### src/rtl/lcd_pkg.sv
// Shared definitions for the LCD1602 bus arbiter: command bytes, FSM states and
// the helper that decides whether a write needs the long execution delay.
package lcd_pkg;

  localparam logic [7:0] CLEAR_DISPLAY      = 8'h01;
  localparam logic [7:0] RETURN_HOME        = 8'h02;
  localparam logic [7:0] ENTRY_MODE_INC     = 8'h06;
  localparam logic [7:0] DISPON_CURSOROFF   = 8'h0C;
  localparam logic [7:0] FUNCSET_8BIT_2LINE = 8'h38;
  localparam logic [7:0] SET_DDRAM_LINE2    = 8'hC0;

  typedef enum logic [2:0] {
    StIdle,
    StSetup,
    StPulse,
    StHold,
    StWait
  } lcd_state_e;

  // Clear/home style commands (0x01..0x03) take far longer to execute on the panel.
  function automatic logic is_long_cmd(input logic rs, input logic [7:0] data);
    return !rs && (data == 8'h01 || data == 8'h02 || data == 8'h03);
  endfunction

  function automatic int unsigned max_u(input int unsigned a, input int unsigned b);
    return (a > b) ? a : b;
  endfunction

endpackage

### src/rtl/lcd_bus_timer.sv
// Loadable down-counter shared by all timed bus phases; done is high while the
// count sits at zero, so a phase loaded with N-1 lasts exactly N cycles.
module lcd_bus_timer #(
  parameter int unsigned Width = 8
) (
  input  logic             clk,
  input  logic             reset,
  input  logic             load,
  input  logic [Width-1:0] load_value,
  output logic             done
);

  logic [Width-1:0] count_q, count_d;

  always_comb begin
    count_d = count_q;
    if (load) begin
      count_d = load_value;
    end else if (count_q != '0) begin
      count_d = count_q - 1'b1;
    end
  end

  always_ff @(posedge clk) begin
    if (reset) begin
      count_q <= '0;
    end else begin
      count_q <= count_d;
    end
  end

  assign done = (count_q == '0);

endmodule

### src/rtl/lcd_bus_arbiter.sv
// Round-robin arbiter sharing one HD44780 8-bit write bus between two beat streams,
// with burst locking and per-transaction setup/pulse/hold/execution timing.
module lcd_bus_arbiter
  import lcd_pkg::*;
#(
  parameter int unsigned SETUP_CYCLES     = 4,
  parameter int unsigned PULSE_CYCLES     = 25,
  parameter int unsigned HOLD_CYCLES      = 4,
  parameter int unsigned WAIT_CYCLES      = 2500,
  parameter int unsigned WAIT_LONG_CYCLES = 80000,
  parameter int unsigned DATA_BITS        = 8
) (
  input  logic                 clk,
  input  logic                 reset,
  input  logic                 s0_valid,
  output logic                 s0_ready,
  input  logic                 s0_rs,
  input  logic [DATA_BITS-1:0] s0_data,
  input  logic                 s0_last,
  input  logic                 s1_valid,
  output logic                 s1_ready,
  input  logic                 s1_rs,
  input  logic [DATA_BITS-1:0] s1_data,
  input  logic                 s1_last,
  output logic                 lcd_rs,
  output logic                 lcd_rw,
  output logic                 lcd_en,
  output logic [DATA_BITS-1:0] lcd_data,
  output logic                 busy,
  output logic [1:0]           grant
);

  localparam int unsigned MaxCycles = max_u(max_u(max_u(SETUP_CYCLES, PULSE_CYCLES),
                                                  max_u(HOLD_CYCLES, WAIT_CYCLES)),
                                            WAIT_LONG_CYCLES);
  localparam int unsigned TimerW = $clog2(MaxCycles) + 1;

  localparam logic [TimerW-1:0] LdSetup = TimerW'(SETUP_CYCLES - 1);
  localparam logic [TimerW-1:0] LdPulse = TimerW'(PULSE_CYCLES - 1);
  localparam logic [TimerW-1:0] LdHold  = TimerW'(HOLD_CYCLES - 1);
  localparam logic [TimerW-1:0] LdWait  = TimerW'(WAIT_CYCLES - 1);
  localparam logic [TimerW-1:0] LdLong  = TimerW'(WAIT_LONG_CYCLES - 1);

  lcd_state_e           state_q, state_d;
  logic                 lock_q, lock_d;
  logic                 owner_q, owner_d;
  logic                 rr_q, rr_d;
  logic                 last_q, last_d;
  logic                 lcd_rs_q, lcd_rs_d;
  logic                 lcd_en_q, lcd_en_d;
  logic [DATA_BITS-1:0] lcd_data_q, lcd_data_d;
  logic                 busy_q, busy_d;
  logic [1:0]           grant_q, grant_d;

  logic              win_valid;
  logic              win_sel;
  logic              tmr_load;
  logic [TimerW-1:0] tmr_value;
  logic              tmr_done;

  lcd_bus_timer #(
    .Width(TimerW)
  ) u_timer (
    .clk       (clk),
    .reset     (reset),
    .load      (tmr_load),
    .load_value(tmr_value),
    .done      (tmr_done)
  );

  // A locked burst owner is the only candidate, even while its valid is low.
  always_comb begin
    win_sel   = rr_q;
    win_valid = 1'b0;
    if (lock_q) begin
      win_sel   = owner_q;
      win_valid = owner_q ? s1_valid : s0_valid;
    end else if (s0_valid && s1_valid) begin
      win_sel   = rr_q;
      win_valid = 1'b1;
    end else if (s0_valid) begin
      win_sel   = 1'b0;
      win_valid = 1'b1;
    end else if (s1_valid) begin
      win_sel   = 1'b1;
      win_valid = 1'b1;
    end
  end

  assign s0_ready = (state_q == StIdle) && win_valid && !win_sel;
  assign s1_ready = (state_q == StIdle) && win_valid && win_sel;

  always_comb begin
    state_d    = state_q;
    lock_d     = lock_q;
    owner_d    = owner_q;
    rr_d       = rr_q;
    last_d     = last_q;
    lcd_rs_d   = lcd_rs_q;
    lcd_en_d   = lcd_en_q;
    lcd_data_d = lcd_data_q;
    busy_d     = busy_q;
    grant_d    = grant_q;
    tmr_load   = 1'b0;
    tmr_value  = '0;

    unique case (state_q)
      StIdle: begin
        if (win_valid) begin
          state_d    = StSetup;
          owner_d    = win_sel;
          lcd_rs_d   = win_sel ? s1_rs : s0_rs;
          lcd_data_d = win_sel ? s1_data : s0_data;
          last_d     = win_sel ? s1_last : s0_last;
          grant_d    = win_sel ? 2'b10 : 2'b01;
          busy_d     = 1'b1;
          if (!(win_sel ? s1_last : s0_last)) begin
            lock_d = 1'b1;
          end
          tmr_load  = 1'b1;
          tmr_value = LdSetup;
        end
      end
      StSetup: begin
        if (tmr_done) begin
          state_d   = StPulse;
          lcd_en_d  = 1'b1;
          tmr_load  = 1'b1;
          tmr_value = LdPulse;
        end
      end
      StPulse: begin
        if (tmr_done) begin
          state_d   = StHold;
          lcd_en_d  = 1'b0;
          tmr_load  = 1'b1;
          tmr_value = LdHold;
        end
      end
      StHold: begin
        if (tmr_done) begin
          state_d   = StWait;
          tmr_load  = 1'b1;
          tmr_value = is_long_cmd(lcd_rs_q, lcd_data_q[7:0]) ? LdLong : LdWait;
        end
      end
      StWait: begin
        if (tmr_done) begin
          state_d = StIdle;
          busy_d  = 1'b0;
          // Mid-burst beats keep the lock and grant so the owner resumes uninterrupted.
          if (last_q) begin
            lock_d  = 1'b0;
            grant_d = 2'b00;
            rr_d    = ~owner_q;
          end
        end
      end
      default: begin
        state_d = StIdle;
      end
    endcase
  end

  always_ff @(posedge clk) begin
    if (reset) begin
      state_q    <= StIdle;
      lock_q     <= 1'b0;
      owner_q    <= 1'b0;
      rr_q       <= 1'b0;
      last_q     <= 1'b0;
      lcd_rs_q   <= 1'b0;
      lcd_en_q   <= 1'b0;
      lcd_data_q <= '0;
      busy_q     <= 1'b0;
      grant_q    <= 2'b00;
    end else begin
      state_q    <= state_d;
      lock_q     <= lock_d;
      owner_q    <= owner_d;
      rr_q       <= rr_d;
      last_q     <= last_d;
      lcd_rs_q   <= lcd_rs_d;
      lcd_en_q   <= lcd_en_d;
      lcd_data_q <= lcd_data_d;
      busy_q     <= busy_d;
      grant_q    <= grant_d;
    end
  end

  assign lcd_rs   = lcd_rs_q;
  assign lcd_rw   = 1'b0;
  assign lcd_en   = lcd_en_q;
  assign lcd_data = lcd_data_q;
  assign busy     = busy_q;
  assign grant    = grant_q;

endmodule
### config.mk
export PLATFORM = ihp-sg13g2
export DESIGN_NAME = lcd_bus_arbiter
export DESIGN_NICKNAME = d
export VERILOG_FILES = /design/src/rtl/lcd_pkg.sv /design/src/rtl/lcd_bus_timer.sv /design/src/rtl/lcd_bus_arbiter.sv
export SDC_FILE = /design/constraint.sdc
export NUM_CORES = 1
export LEC_CHECK = 0
export BUFFER_PORTS_ARGS = -buffer_cell sg13g2_buf_2
export CORE_UTILIZATION = 50
export DETAILED_ROUTE_END_ITERATION = 10
export PLACE_DENSITY = 0.69
export REMOVE_ABC_BUFFERS = 1
export SYNTH_ARGS = -nofsm -noshare
export SYNTH_HDL_FRONTEND = slang
export SYNTH_SLANG_ARGS = --single-unit
export TNS_END_PERCENT = 50
### constraint.sdc
create_clock -name clk -period 1.5 [get_ports clk]
set_clock_uncertainty 0.05 [all_clocks]
set_input_delay 0.15 -clock clk [delete_from_list [all_inputs] [get_ports clk]]
set_output_delay 0.15 -clock clk [all_outputs]
set_load 0.02 [all_outputs]
## Word level (Yosys, flattened, before mapping)

Index checks and enable logic that the tools add are counted.

- Add/subtract/negate cells: 1
- Multiply operators: 0
- Div/mod/pow operators: 0
- Magnitude comparators: 0
- Equal/unequal tests: 14
- Shift-type cells: 0
- Multiplexer cells: 44
- Bitwise gates (word level): 1
- Reduce and logical (&&, ||, !) cells: 23

Operators with widths:

| operator | number |
|---|---|
| $pmux 17 s4 | 1 |
| $mux 18 | 2 |
| $mux 17 | 2 |
| $mux 1 | 20 |
| $logic_not 18->1 | 1 |
| $reduce_bool 18->1 | 1 |
| $sub 18x1->18 const B | 1 |
| $eq 8x2->1 const B | 2 |
| $mux 3 | 5 |
| $pmux 3 s5 | 1 |
| $ne 2x2->1 const B | 7 |
| $mux 2 | 6 |
| $reduce_and 5->1 | 2 |
| $reduce_and 3->1 | 3 |
| $eq 8x1->1 const B | 1 |
| $mux 8 | 1 |
| $pmux 1 s2 | 4 |
| $eq 3x2->1 const B | 2 |
| $reduce_bool 2->1 | 3 |
| $logic_and 1x1->1 | 5 |
| $mux 5 | 1 |
| $pmux 2 s2 | 1 |
| $reduce_and 4->1 | 1 |
| $eq 3x1->1 const B | 1 |
| 7 further kinds | 9 |

- Register bits: 38
- Bits in latches: 0
- RAM bits: 0
- Bits in read-only memories: 0
- Input port bits: 24
- Output and inout port bits: 16
- Logic and storage cells: 94
- Memories: 0

## Longest topological paths before layout

Gate-level depths: netlist of the first run.

- Depth after elaboration: 8
- Mapped depth: 8
- Depth with buffers taken out: 6

## Modules after synthesis

A second synthesis of the first run with hierarchy kept.

- Cells, all modules: 255
- Area, all modules: 3973.4 um^2

Modules (own cells, without submodules):

| module | times used | cells each | area each (um^2) | seq. area each (um^2) |
|---|---|---|---|---|
| lcd_bus_arbiter | 1 | 141 | 2155.5 | 979.8 |
| lcd_bus_timer | 1 | 114 | 1817.9 | 881.8 |

## Least setup slack after synthesis of the first run

Ideal clock, no wire load.

- Path type: register to register
- From: register owner_q
- To: register u_timer.count_q[11]
- Setup time: 131 ps
- Arrival time: 1077 ps
- Data required time: 1319 ps
- Path slack: 243 ps
- Stages on the path, launching flop included: 8
- Path buffers: 1
- Clock period less this slack: 1257 ps
- Cells stage by stage: dfrbpq_1 > mux2_1 > o21ai_1 > nand3b_1 > buf_4 > nand3_1 > nand2b_1 > o21ai_1

- Longest elaborated chain between the ends: 5
- Elaborated cells on any way between the ends: 6
- Those cells by class: mux (5); reduce/logical (1)

Ends and longest elaborated chain:

| what | RTL line | source |
|---|---|---|
| start: declaration | lcd_bus_arbiter.sv:46 | `logic owner_q, owner_d;` |
| start signal: assignment | lcd_bus_arbiter.sv:180 | `owner_q <= owner_d;` |
| $mux 1 * | lcd_bus_arbiter.sv:77 | `win_valid = owner_q ? s1_valid : s0_valid;` |
| $mux 1 * | lcd_bus_arbiter.sv:75 | `if (lock_q) begin` |
| $mux 1 * | lcd_bus_arbiter.sv:109 | `if (win_valid) begin` |
| $pmux 1 s2 * | lcd_bus_arbiter.sv:107 | `unique case (state_q)` |
| $mux 18 or $reduce_bool 2->1 (tied branches) | n/a |  |
| end signal: assignment | lcd_bus_timer.sv:28 | `count_q <= count_d;` |
| end: declaration | lcd_bus_timer.sv:13 | `logic [Width-1:0] count_q, count_d;` |

Every way passes the cells marked *; elsewhere a longest branch is shown, timed or not.
A chain may end at the register's enable or synchronous reset.

## Final worst setup path of the first run

- From: register owner_q
- To: register u_timer.count_q[8]

The elaborated chain is that of the path after synthesis.

==> impl_metrics.toml, run 1 <==
[power_and_ir_drop]
power_density_nw_per_um2 = 919.4
peakVddDrop_mv = 6.525
leakage_nw = 195.1

[cts]
clockRootBuffer = "buf_4"
path_clk_slew_ns = 0.04
htreeDepth = 3
numCtsBuffers = 9
cts_sinks = 38
max-clock-path-buffers = 2
cts.hold.buffers_added = 0
clk_latency_ns = 0.23
cts_tree = "done"

[layout]
regArea_um2 = 1863
antenna_cells = 0
final_util = 0.6358
final_nets = 377
multi_input_area_um2 = 1889
fillCellCount = 407
syn2layout_area_growth_pct = 24.35
drive_gt1_frac = 0.2068

[sta]
worst_pin_slew_ns = 0.2960
final-hold-violation-count = 0
drv_fanout = 0
period_share = 0.9699
worst_slack_ns = 0.04508
setup_viol = 0
slew_viol_final = 0
rsz0062_at_grt = "yes"
fin_crit_ns = 1.455
slew_headroom = 0.8819
fmax_mhz = 687.3

[yosys]
syn-cell-area_um2 = 3905
synth_area_leaders = "dfrbpq_1 (48%), a21oi_1 (7.0%), nor2_1 (6.5%), o21ai_1 (5.8%), mux2_1 (5.1%)"
synth_top_area_frac = 0.4768
ys_seq_area_frac = 0.4768
synth_top_area_cell = "dfrbpq_1"
synthTopCellsByCount = "dfrbpq_1 (38), nor2_1 (35), a21oi_1 (30), o21ai_1 (25), nand3_1 (14)"
post-synth-top-count-cell = "dfrbpq_1"
ys_warn_count = 1
syn_avg_cell_area_um2 = 15.81
synth.distinct_cells = 33
ys_ff_latch = 38
synthCells = 247
ys.flop_type = "dfrbpq_1"

[floorplan]
io_pins = 40
die_y_um = 123.4
nWellTaps = 0
die-width_um = 123.4
coreArea_um2 = 7637
start_util = 0.5113
fp-row-count = 23
dieArea_um2 = 15220

[global_routing]
grt_use_metal4 = 0
grt_usage = 0.07210
use_metal3 = 0.1072
antenna_found_initial = 0
top_usage_layer = "Metal2"
grt_pass1_wl_mm = 12.58
use_metal2 = 0.1924
grt_overflow = 0
grt_pass1_vias = 2073
grt_max_degree = 9

[placed_design]
dpl.hpwl_mm = 5.790
gp_congestion = 0.5153
pre_cts_ws_ns = 0.0004867
portBuffers = 38

[detailed_routing]
firstDrtPassIters = 4
wl_per_cell_um = 21.24
num_vias = 1958
ant_nets = 0
drt_iter0_markers = 76
finalWirelength_mm = 7.496
vias_per_cell = 5.547
drc = 0

[setup_path]
worst_setup_path_start_kind = "flip-flop"
path_max_fanout = 6
path_class = "reg -> reg"
cp.required_ns = 1.55
endpoint_kind = "flip-flop"
arrival_ns = 1.51

[worst_hold_path]
min_path_type = "in -> reg"

[job]
maxCapViolations = 0

[status]
run_status = "completed"
-- critical path, cell delays in order (launching register included) --
cell and delay (ns):
dfrbpq_2 0.20, mux2_1 0.16, o21ai_1 0.26, nand3b_1 0.15, buf_2 0.12, buf_8 0.09, nand2_2 0.09, a21o_1 0.14
a21oi_2 0.06
-- metal layers --
| metal | vias to the layer above | share of wire | wire length (µm) |
|---|---|---|---|
| Metal3 | 20 | 0.43 | 3210 |
| Metal1 | 1060 | - | - |
| Metal2 | 878 | 0.56 | 4177 |
| Metal5 | - | 0 | 0 |
| Metal4 | 0 | 0.014 | 108 |
-- cells by family (layout without fill, tap and decap cells) --
| group | Yosys count | after routing | synth area share |
|---|---|---|---|
| flip-flops | 38 | 38 | 0.4768 |
| other | 2 | 39 | 0.003717 |
| AND/OR/NAND/NOR | 104 | 104 | 0.2426 |
| multiplexers | 11 | 11 | 0.05112 |
| XOR/XNOR | 9 | 9 | 0.03346 |
| buffers and inverters | 23 | 92 | 0.04786 |
| AO/OA/AOI/OAI | 60 | 60 | 0.1445 |
-- layout make-up --
class,count,share of cell area
timing repair buffer,72,0.1297
multi-input combinational,184,0.3890
clock inverter,2,0.002242
sequential,38,0.3838
inverter,9,0.01009
tie,39,0.05830
clock buffer,9,0.02691
-- registers in the layout, summed over array words and instances, names as in the netlist --
| name | count |
|---|---|
| lcd_data | 8 |
| state_q | 3 |
| u_timer.count_q | 18 |
| busy | 1 |
| rr_q | 1 |
| last_q | 1 |
| lock_q | 1 |
| grant | 2 |
| owner_q | 1 |
| lcd_rs | 1 |
| lcd_en | 1 |
-- layout by cell type, fill, tap and decap left out, types with 4 or more instances in the layout --
cell	synthesis	layout
a21o_1	4	4
a21oi_2	0	4
buf_4	2	10
nor4_2	3	4
a21oi_1	30	26
nor2_2	2	4
tiehi	1	38
mux2_1	11	11
xor2_1	5	5
o21ai_1	25	25
inv_1	9	11
nand2b_1	11	11
nor3_1	12	11
nand2_1	6	6
dfrbpq_1	38	37
nand3_1	14	14
and2_1	4	4
nor2_1	35	33
xnor2_1	4	4
buf_1	8	24
buf_2	3	46
-- final timing paths --
check,start,end,slack [ns],cells past startpoint
worst max-delay path,owner_q$_SDFFE_PP0P_,u_timer.count_q[8]$_SDFFE_PP0P_,0.05,8
worst min-delay path,reset,rr_q$_SDFFE_PP0P_,0.04,2
worst max register to register,owner_q$_SDFFE_PP0P_,u_timer.count_q[8]$_SDFFE_PP0P_,0.05,8
worst min register to register,u_timer.count_q[17]$_SDFFE_PP0P_,u_timer.count_q[17]$_SDFFE_PP0P_,0.25,2
-- power breakdown --
part,switching (W),internal (W)
clock,0.000227,0.000224
sequential,0.000179,0.00186
combinational,0.00111,0.000863
-- through the flow --
stage / setup TNS (ns) / cell area [µm²] / cells / total power (W) / hold slack [ns]
after floorplan: -0.04978 / 4035 / 270 / 0.003241 / 0.1527
after global placement: 0 / 4580 / 335 / 0.003815 / 0.2303
after detailed placement: 0 / 4580 / 335 / 0.003854 / 0.2380
after CTS: -0.03476 / 4785 / 349 / 0.004416 / 0.02993
after global routing: -0.4002 / 4855 / 353 / 0.004796 / 0.02880
final: 0 / 4855 / 353 / 0.004464 / 0.03870
-- what timing repair did --
| action | in CTS | in global routing |
|---|---|---|
| setup buffers | 3 | 5 |
| endpoints found under the setup margin | 2 | 29 |
| pin swaps | 0 | 5 |
| gates resized for setup | 7 | 8 |
Power figures use the tool's default switching activity.
==> inputs of run 2 (changes only) <==
--- a/config.mk
+++ b/config.mk
@@ -6,9 +6,12 @@
 export NUM_CORES = 1
 export LEC_CHECK = 0
 export BUFFER_PORTS_ARGS = -buffer_cell sg13g2_buf_2
-export CORE_UTILIZATION = 50
+export CELL_PAD_IN_SITES_DETAIL_PLACEMENT = 0
+export CELL_PAD_IN_SITES_GLOBAL_PLACEMENT = 1
+export CORE_ASPECT_RATIO = 0.5
+export CORE_UTILIZATION = 44
 export DETAILED_ROUTE_END_ITERATION = 10
-export PLACE_DENSITY = 0.69
+export PLACE_DENSITY = 0.76
 export REMOVE_ABC_BUFFERS = 1
 export SYNTH_ARGS = -nofsm -noshare
 export SYNTH_HDL_FRONTEND = slang
==> constraint.sdc (replaced) <==
create_clock -name clk -period 1.4 [get_ports clk]
set_clock_uncertainty 0.05 [all_clocks]
set_input_delay 0.14 -clock clk [delete_from_list [all_inputs] [get_ports clk]]
set_output_delay 0.14 -clock clk [all_outputs]
set_load 0.02 [all_outputs]
==> run 2 against run 1 <==
  * Combinational power increased by 14%
  * Worst hold slack got worse by 0.013 ns
  * Final cell count rose by 4.5%
  * Register-to-register slack worse by 0.02 ns
  * Non-clock buffer count increased by 16
  * Sequential power up 7%
  * Worst setup slack got worse by 0.017 ns
  * Sequential share of layout area shrank 0.87 points
  * Critical path depth shrank 2
  * Via count is 3.6% higher
  * Fmax up 6.1%
  * First-iteration DRC count increased by 140%
  * Critical path type unchanged
  * Critical endpoint is now state_q[2]$_SDFFE_PP0P_
  * Largest cell class unchanged
==> impl_metrics.toml, run 2 (same netlist as run 1, synthesis figures left out) <==
[global_routing]
grt_pass1_vias = 2102
grt_pass1_wl_mm = 12.37
grt_max_degree = 9
grt_overflow = 0
grt_usage = 0.06336
antenna_found_initial = 0

[setup_path]
path_class = "reg -> reg"
arrival_ns = 1.41
r2r_cells = 6
path_max_fanout = 5
endpoint_kind = "flip-flop"
cp.required_ns = 1.43
worst_setup_path_start_kind = "flip-flop"

[power_and_ir_drop]
leakage_nw = 244.9
peakVddDrop_mv = 13.50
power.total_w = 0.004915
power_density_nw_per_um2 = 986.4

[floorplan]
nWellTaps = 0
fp-row-count = 17
die-width_um = 168.2
die_y_um = 101.6
io_pins = 40
dieArea_um2 = 17090
coreArea_um2 = 8544
start_util = 0.4570

[layout]
drive_gt1_frac = 0.1978
layout_commonest_cell = "buf_1"
largest-register = "u_timer.count_q"
syn2layout_area_growth_pct = 27.60
final_nets = 393
antenna_cells = 0
final_cell_mix = "buf_1 (43), buf_2 (42), tiehi (38)"
largest_register_ffs = 18
stdcell_count = 369

[worst_hold_path]
whs_path_depth = 2
min_path_type = "in -> reg"

[sta]
worst_pin_slew_ns = 0.2301
slew_viol_final = 0
final-hold-violation-count = 0
period_share = 0.9799
fmax_mhz = 729.0
setup_viol = 0
setup-tns-final_ns = 0
fin_crit_ns = 1.372
rsz0062_at_grt = "yes"
drv_fanout = 0
slew_headroom = 0.9082

[cts]
htreeDepth = 3
cts_sinks = 38
clk_latency_ns = 0.23
cts.hold.buffers_added = 0
numCtsBuffers = 9
cts_tree = "done"
path_clk_slew_ns = 0.05
clockRootBuffer = "buf_4"
max-clock-path-buffers = 2

[detailed_routing]
vias_per_cell = 5.499
wl_per_cell_um = 21.11
num_vias = 2029
drt_iter0_markers = 182
finalWirelength_mm = 7.788
ant_nets = 0
firstDrtPassIters = 4
drc = 0

[placed_design]
portBuffers = 38
gp_congestion = 0.5784
dpl.hpwl_mm = 5.967
placed_cells = 338

[status]
run_status = "completed"

[job]
maxCapViolations = 0
[run 2: critical path, stage by stage, from the launching register on]
cell and delay (ns):
dfrbpq_2 0.19, nor4_2 0.20, nand3_1 0.14, or2_2 0.20, nor2_2 0.11, nand3_1 0.21
a21oi_1 0.14
[run 2: power by group]
group | internal [W] | total (W) | switching [W]
clock network | 0.000240 | 0.000491 | 0.000251
logic | 0.00100 | 0.00224 | 0.00124
registers | 0.00200 | 0.00218 | 0.000185
[run 2: cell type report]
cell class	count	area, µm²
inverter	9	48.99
sequential	38	1869
clock buffer	9	130.6
clock inverter	2	10.89
fill	473	3562
tie	39	283.0
multi-input combinational	184	1885
timing repair buffer	88	754.8
[run 2: through the flow]
| step | area [µm²] | setup WS, ns | hold WS, ns | util |
|---|---|---|---|---|
| 2_1_floorplan | 4035 | -0.1446 | 0.1427 | - |
| 3_3_place_gp | 4605 | 0.02462 | 0.2294 | 0.5390 |
| 3_5_place_dp | 4605 | 0.03891 | 0.2361 | 0.5390 |
| 4_1_cts | 4757 | -0.0004214 | 0.01347 | 0.5568 |
| 5_1_grt | 4982 | -0.09065 | 0.007955 | 0.5831 |
| 6_report | 4982 | 0.02821 | 0.02583 | 0.5831 |
[run 2: timing repair]
action                                  CTS  global route
resized for setup                         1            17
endpoints found under the setup margin    2            24
pin swaps                                 1            10
hold endpoints to repair                  0             0
setup buffers                             1            20
[run 2: path summary, 6_finish.rpt]
check                           slack (ns)                                to                              from
worst min register to register        0.25  u_timer.count_q[17]$_SDFFE_PP0P_  u_timer.count_q[17]$_SDFFE_PP0P_
worst max-delay path                  0.03           state_q[2]$_SDFFE_PP0P_   u_timer.count_q[9]$_SDFFE_PP0P_
worst max register to register        0.03           state_q[2]$_SDFFE_PP0P_   u_timer.count_q[9]$_SDFFE_PP0P_
worst min-delay path                  0.03                 busy$_SDFFE_PP0P_                             reset
[run 2: metal layers]
| metal | share of wire | global-route usage | wire, µm | vias up |
|---|---|---|---|---|
| Metal5 | 0.0039 | 0 | 30 | - |
| Metal4 | 0.035 | 0.001865 | 269 | 2 |
| Metal3 | 0.47 | 0.1079 | 3632 | 47 |
| Metal2 | 0.49 | 0.1481 | 3855 | 892 |
| Metal1 | - | - | - | 1088 |
==> inputs of run 3 (changes only) <==
--- a/config.mk
+++ b/config.mk
@@ -11,7 +11,7 @@
 export CORE_ASPECT_RATIO = 0.5
 export CORE_UTILIZATION = 44
 export DETAILED_ROUTE_END_ITERATION = 10
-export PLACE_DENSITY = 0.76
+export PLACE_DENSITY = 0.88
 export REMOVE_ABC_BUFFERS = 1
 export SYNTH_ARGS = -nofsm -noshare
 export SYNTH_HDL_FRONTEND = slang
==> run 3 against run 2 <==
  * Register-to-register slack better by 0.05 ns
  * Final area is 0.36% lower
  * Final cell count is 1.6% lower
  * Die area stayed put
  * Sequential power hardly changed
  * Combinational power hardly changed
  * Power is 0.81% lower
  * Routed wire length is 1.8% lower
  * Clock power is 2% lower
  * Non-clock buffer count is 6 lower
  * Sequential share of layout area is 0.17 points higher
  * Critical endpoint is now s1_ready
==> impl_metrics.toml, run 3 (same netlist as run 1, synthesis figures left out) <==
[status]
run_status = "completed"

[detailed_routing]
drt_iter0_markers = 106
vias_per_cell = 5.427
finalWirelength_mm = 7.646
num_vias = 1970
firstDrtPassIters = 4
wl_per_cell_um = 21.06
ant_nets = 0
drc = 0

[layout]
fillCellCount = 489
drive_gt1_frac = 0.2066
final_nets = 387
layout_commonest_cell = "buf_2"
largest_register_ffs = 18
regArea_um2 = 1871
largest-register = "u_timer.count_q"
stdcell_count = 363
antenna_cells = 0
syn2layout_area_growth_pct = 27.14
multi_input_area_um2 = 1876
final_cell_mix = "buf_2 (41), tiehi (38), buf_1 (35)"

[placed_design]
placed_cells = 338
dpl.hpwl_mm = 5.906
portBuffers = 38
gp_congestion = 0.5250

[sta]
period_share = 0.9516
setup-tns-final_ns = 0
worst_pin_slew_ns = 0.1925
slew_viol_final = 0
fmax_mhz = 750.6
whs_ns = 0.1431
drv_fanout = 0
fin_crit_ns = 1.332
final-hold-violation-count = 0
rsz0062_at_grt = "yes"
setup_viol = 0
slew_headroom = 0.9232

[worst_hold_path]
holdPathEnd = "lcd_data[6]$_SDFFE_PP0P_"
min_path_type = "in -> reg"
hold_start = "s1_data[6]"
whs_path_depth = 4

[cts]
cts_sinks = 38
clk_latency_ns = 0.23
max-clock-path-buffers = 2
clockRootBuffer = "buf_4"
numCtsBuffers = 9
cts_tree = "done"
htreeDepth = 3
path_clk_slew_ns = 0.04

[floorplan]
coreArea_um2 = 8544
die-width_um = 168.2
start_util = 0.4570
dieArea_um2 = 17090
fp-row-count = 17
io_pins = 40
die_y_um = 101.6
nWellTaps = 0

[setup_path]
critPathMaxStageDelay_ns = 0.19
regToRegSetupSlack_ns = 0.08
path_max_fanout = 5
endpoint_kind = "output pin"
crit_family = "simple AND/OR/NAND/NOR gates"
worst_r2r_endpoint = "state_q[2]$_SDFFE_PP0P_"
worstPathCellList = "mux2_1 -> o21ai_1 -> buf_2 -> nor3_2 -> and2_2 -> buf_8"
arrival_ns = 1.14
path_class = "reg -> out"
crit_slowest_cell = "dfrbpq_2"
r2r_cells = 7
cp.required_ns = 1.21
path_buf_inv = 2
rr_startpoint = "u_timer.count_q[12]$_SDFFE_PP0P_"
worst_setup_path_start_kind = "flip-flop"

[power_and_ir_drop]
p_comb_frac = 0.452
peakVddDrop_mv = 7.990
leakage_nw = 244.9
internal_power_w = 0.003232
p_seq_frac = 0.449
power_frac_clock = 0.099
power_density_nw_per_um2 = 982.0
power_switching_w = 0.001643
p_sw_frac = 0.3370

[global_routing]
grt_pass1_vias = 2033
grt_max_degree = 9
grt_usage = 0.06301
grt_pass1_wl_mm = 12.27
antenna_found_initial = 0
grt_overflow = 0

[job]
maxCapViolations = 0
## run 3: changes by cell type in the layout (fill, tap and decap cells not counted), sizes merged
cell         delta
buf             -7
dlygate4sd3     +1
## run 3: repair_timing
action,in CTS,in global routing
endpoints found under the setup margin,3,22
hold endpoints to repair,0,3
cloned,0,0
pin swaps,1,10
resized for setup,1,17
hold buffers,0,1
setup buffers,1,12
## run 3: how the worst max path moves through the flow
stage	startpoint	to	slack (ns)	cells past startpoint
3_5_place_dp	s0_valid	lcd_data[4]$_SDFFE_PP0P_	-0.05	10
2_1_floorplan	owner_q$_SDFFE_PP0P_	grant[0]$_SDFFE_PP0P_	-0.14	6
6_report	owner_q$_SDFFE_PP0P_	s1_ready	0.07	6
3_3_place_gp	u_timer.count_q[10]$_SDFFE_PP0P_	u_timer.count_q[8]$_SDFFE_PP0P_	0.07	6
5_1_grt	owner_q$_SDFFE_PP0P_	s1_ready	-0.05	6
4_1_cts	u_timer.count_q[10]$_SDFFE_PP0P_	u_timer.count_q[8]$_SDFFE_PP0P_	0.02	6
## run 3: tightest hold or removal path, cell delays in order
cell	delay, ns
buf_2	0.05
mux2_1	0.08
nor2_1	0.03
nor2_1	0.05
## run 3: stage by stage
step | cell area [µm²] | total power (W) | setup slack (ns) | util
6_report | 4964 | 0.004875 | 0.06771 | 0.5810
5_1_grt | 4964 | 0.005211 | -0.04719 | 0.5810
4_1_cts | 4779 | 0.004693 | 0.02024 | 0.5594
3_5_place_dp | 4629 | 0.004189 | -0.05366 | 0.5417
3_3_place_gp | 4621 | 0.004124 | 0.06538 | 0.5409
2_1_floorplan | 4035 | 0.003472 | -0.1446 | -
## run 3: per-layer routing
metal   routed length, µm  global-route usage
Metal3               3284             0.09795
Metal4                111                   0
Metal5                 44                   0
Metal2               4206              0.1615
## run 3: area by class of cell
cell class | instances | share of cell area
clock inverters | 2 | 0.002193
flip-flops and latches | 38 | 0.3768
inverters | 9 | 0.01023
multi-input cells | 184 | 0.3779
clock buffers | 9 | 0.02632
tie cells | 39 | 0.05702
repair buffers | 82 | 0.1495
## run 3: power groups by stage
stage	combinational [W]	clock (W)	sequential (W)
2_1_floorplan	0.00121	0	0.00226
3_3_place_gp	0.00194	0	0.00218
3_5_place_dp	0.00200	0	0.00219
4_1_cts	0.00202	0.000493	0.00217
5_1_grt	0.00245	0.000542	0.00222
6_report	0.00221	0.000482	0.00219
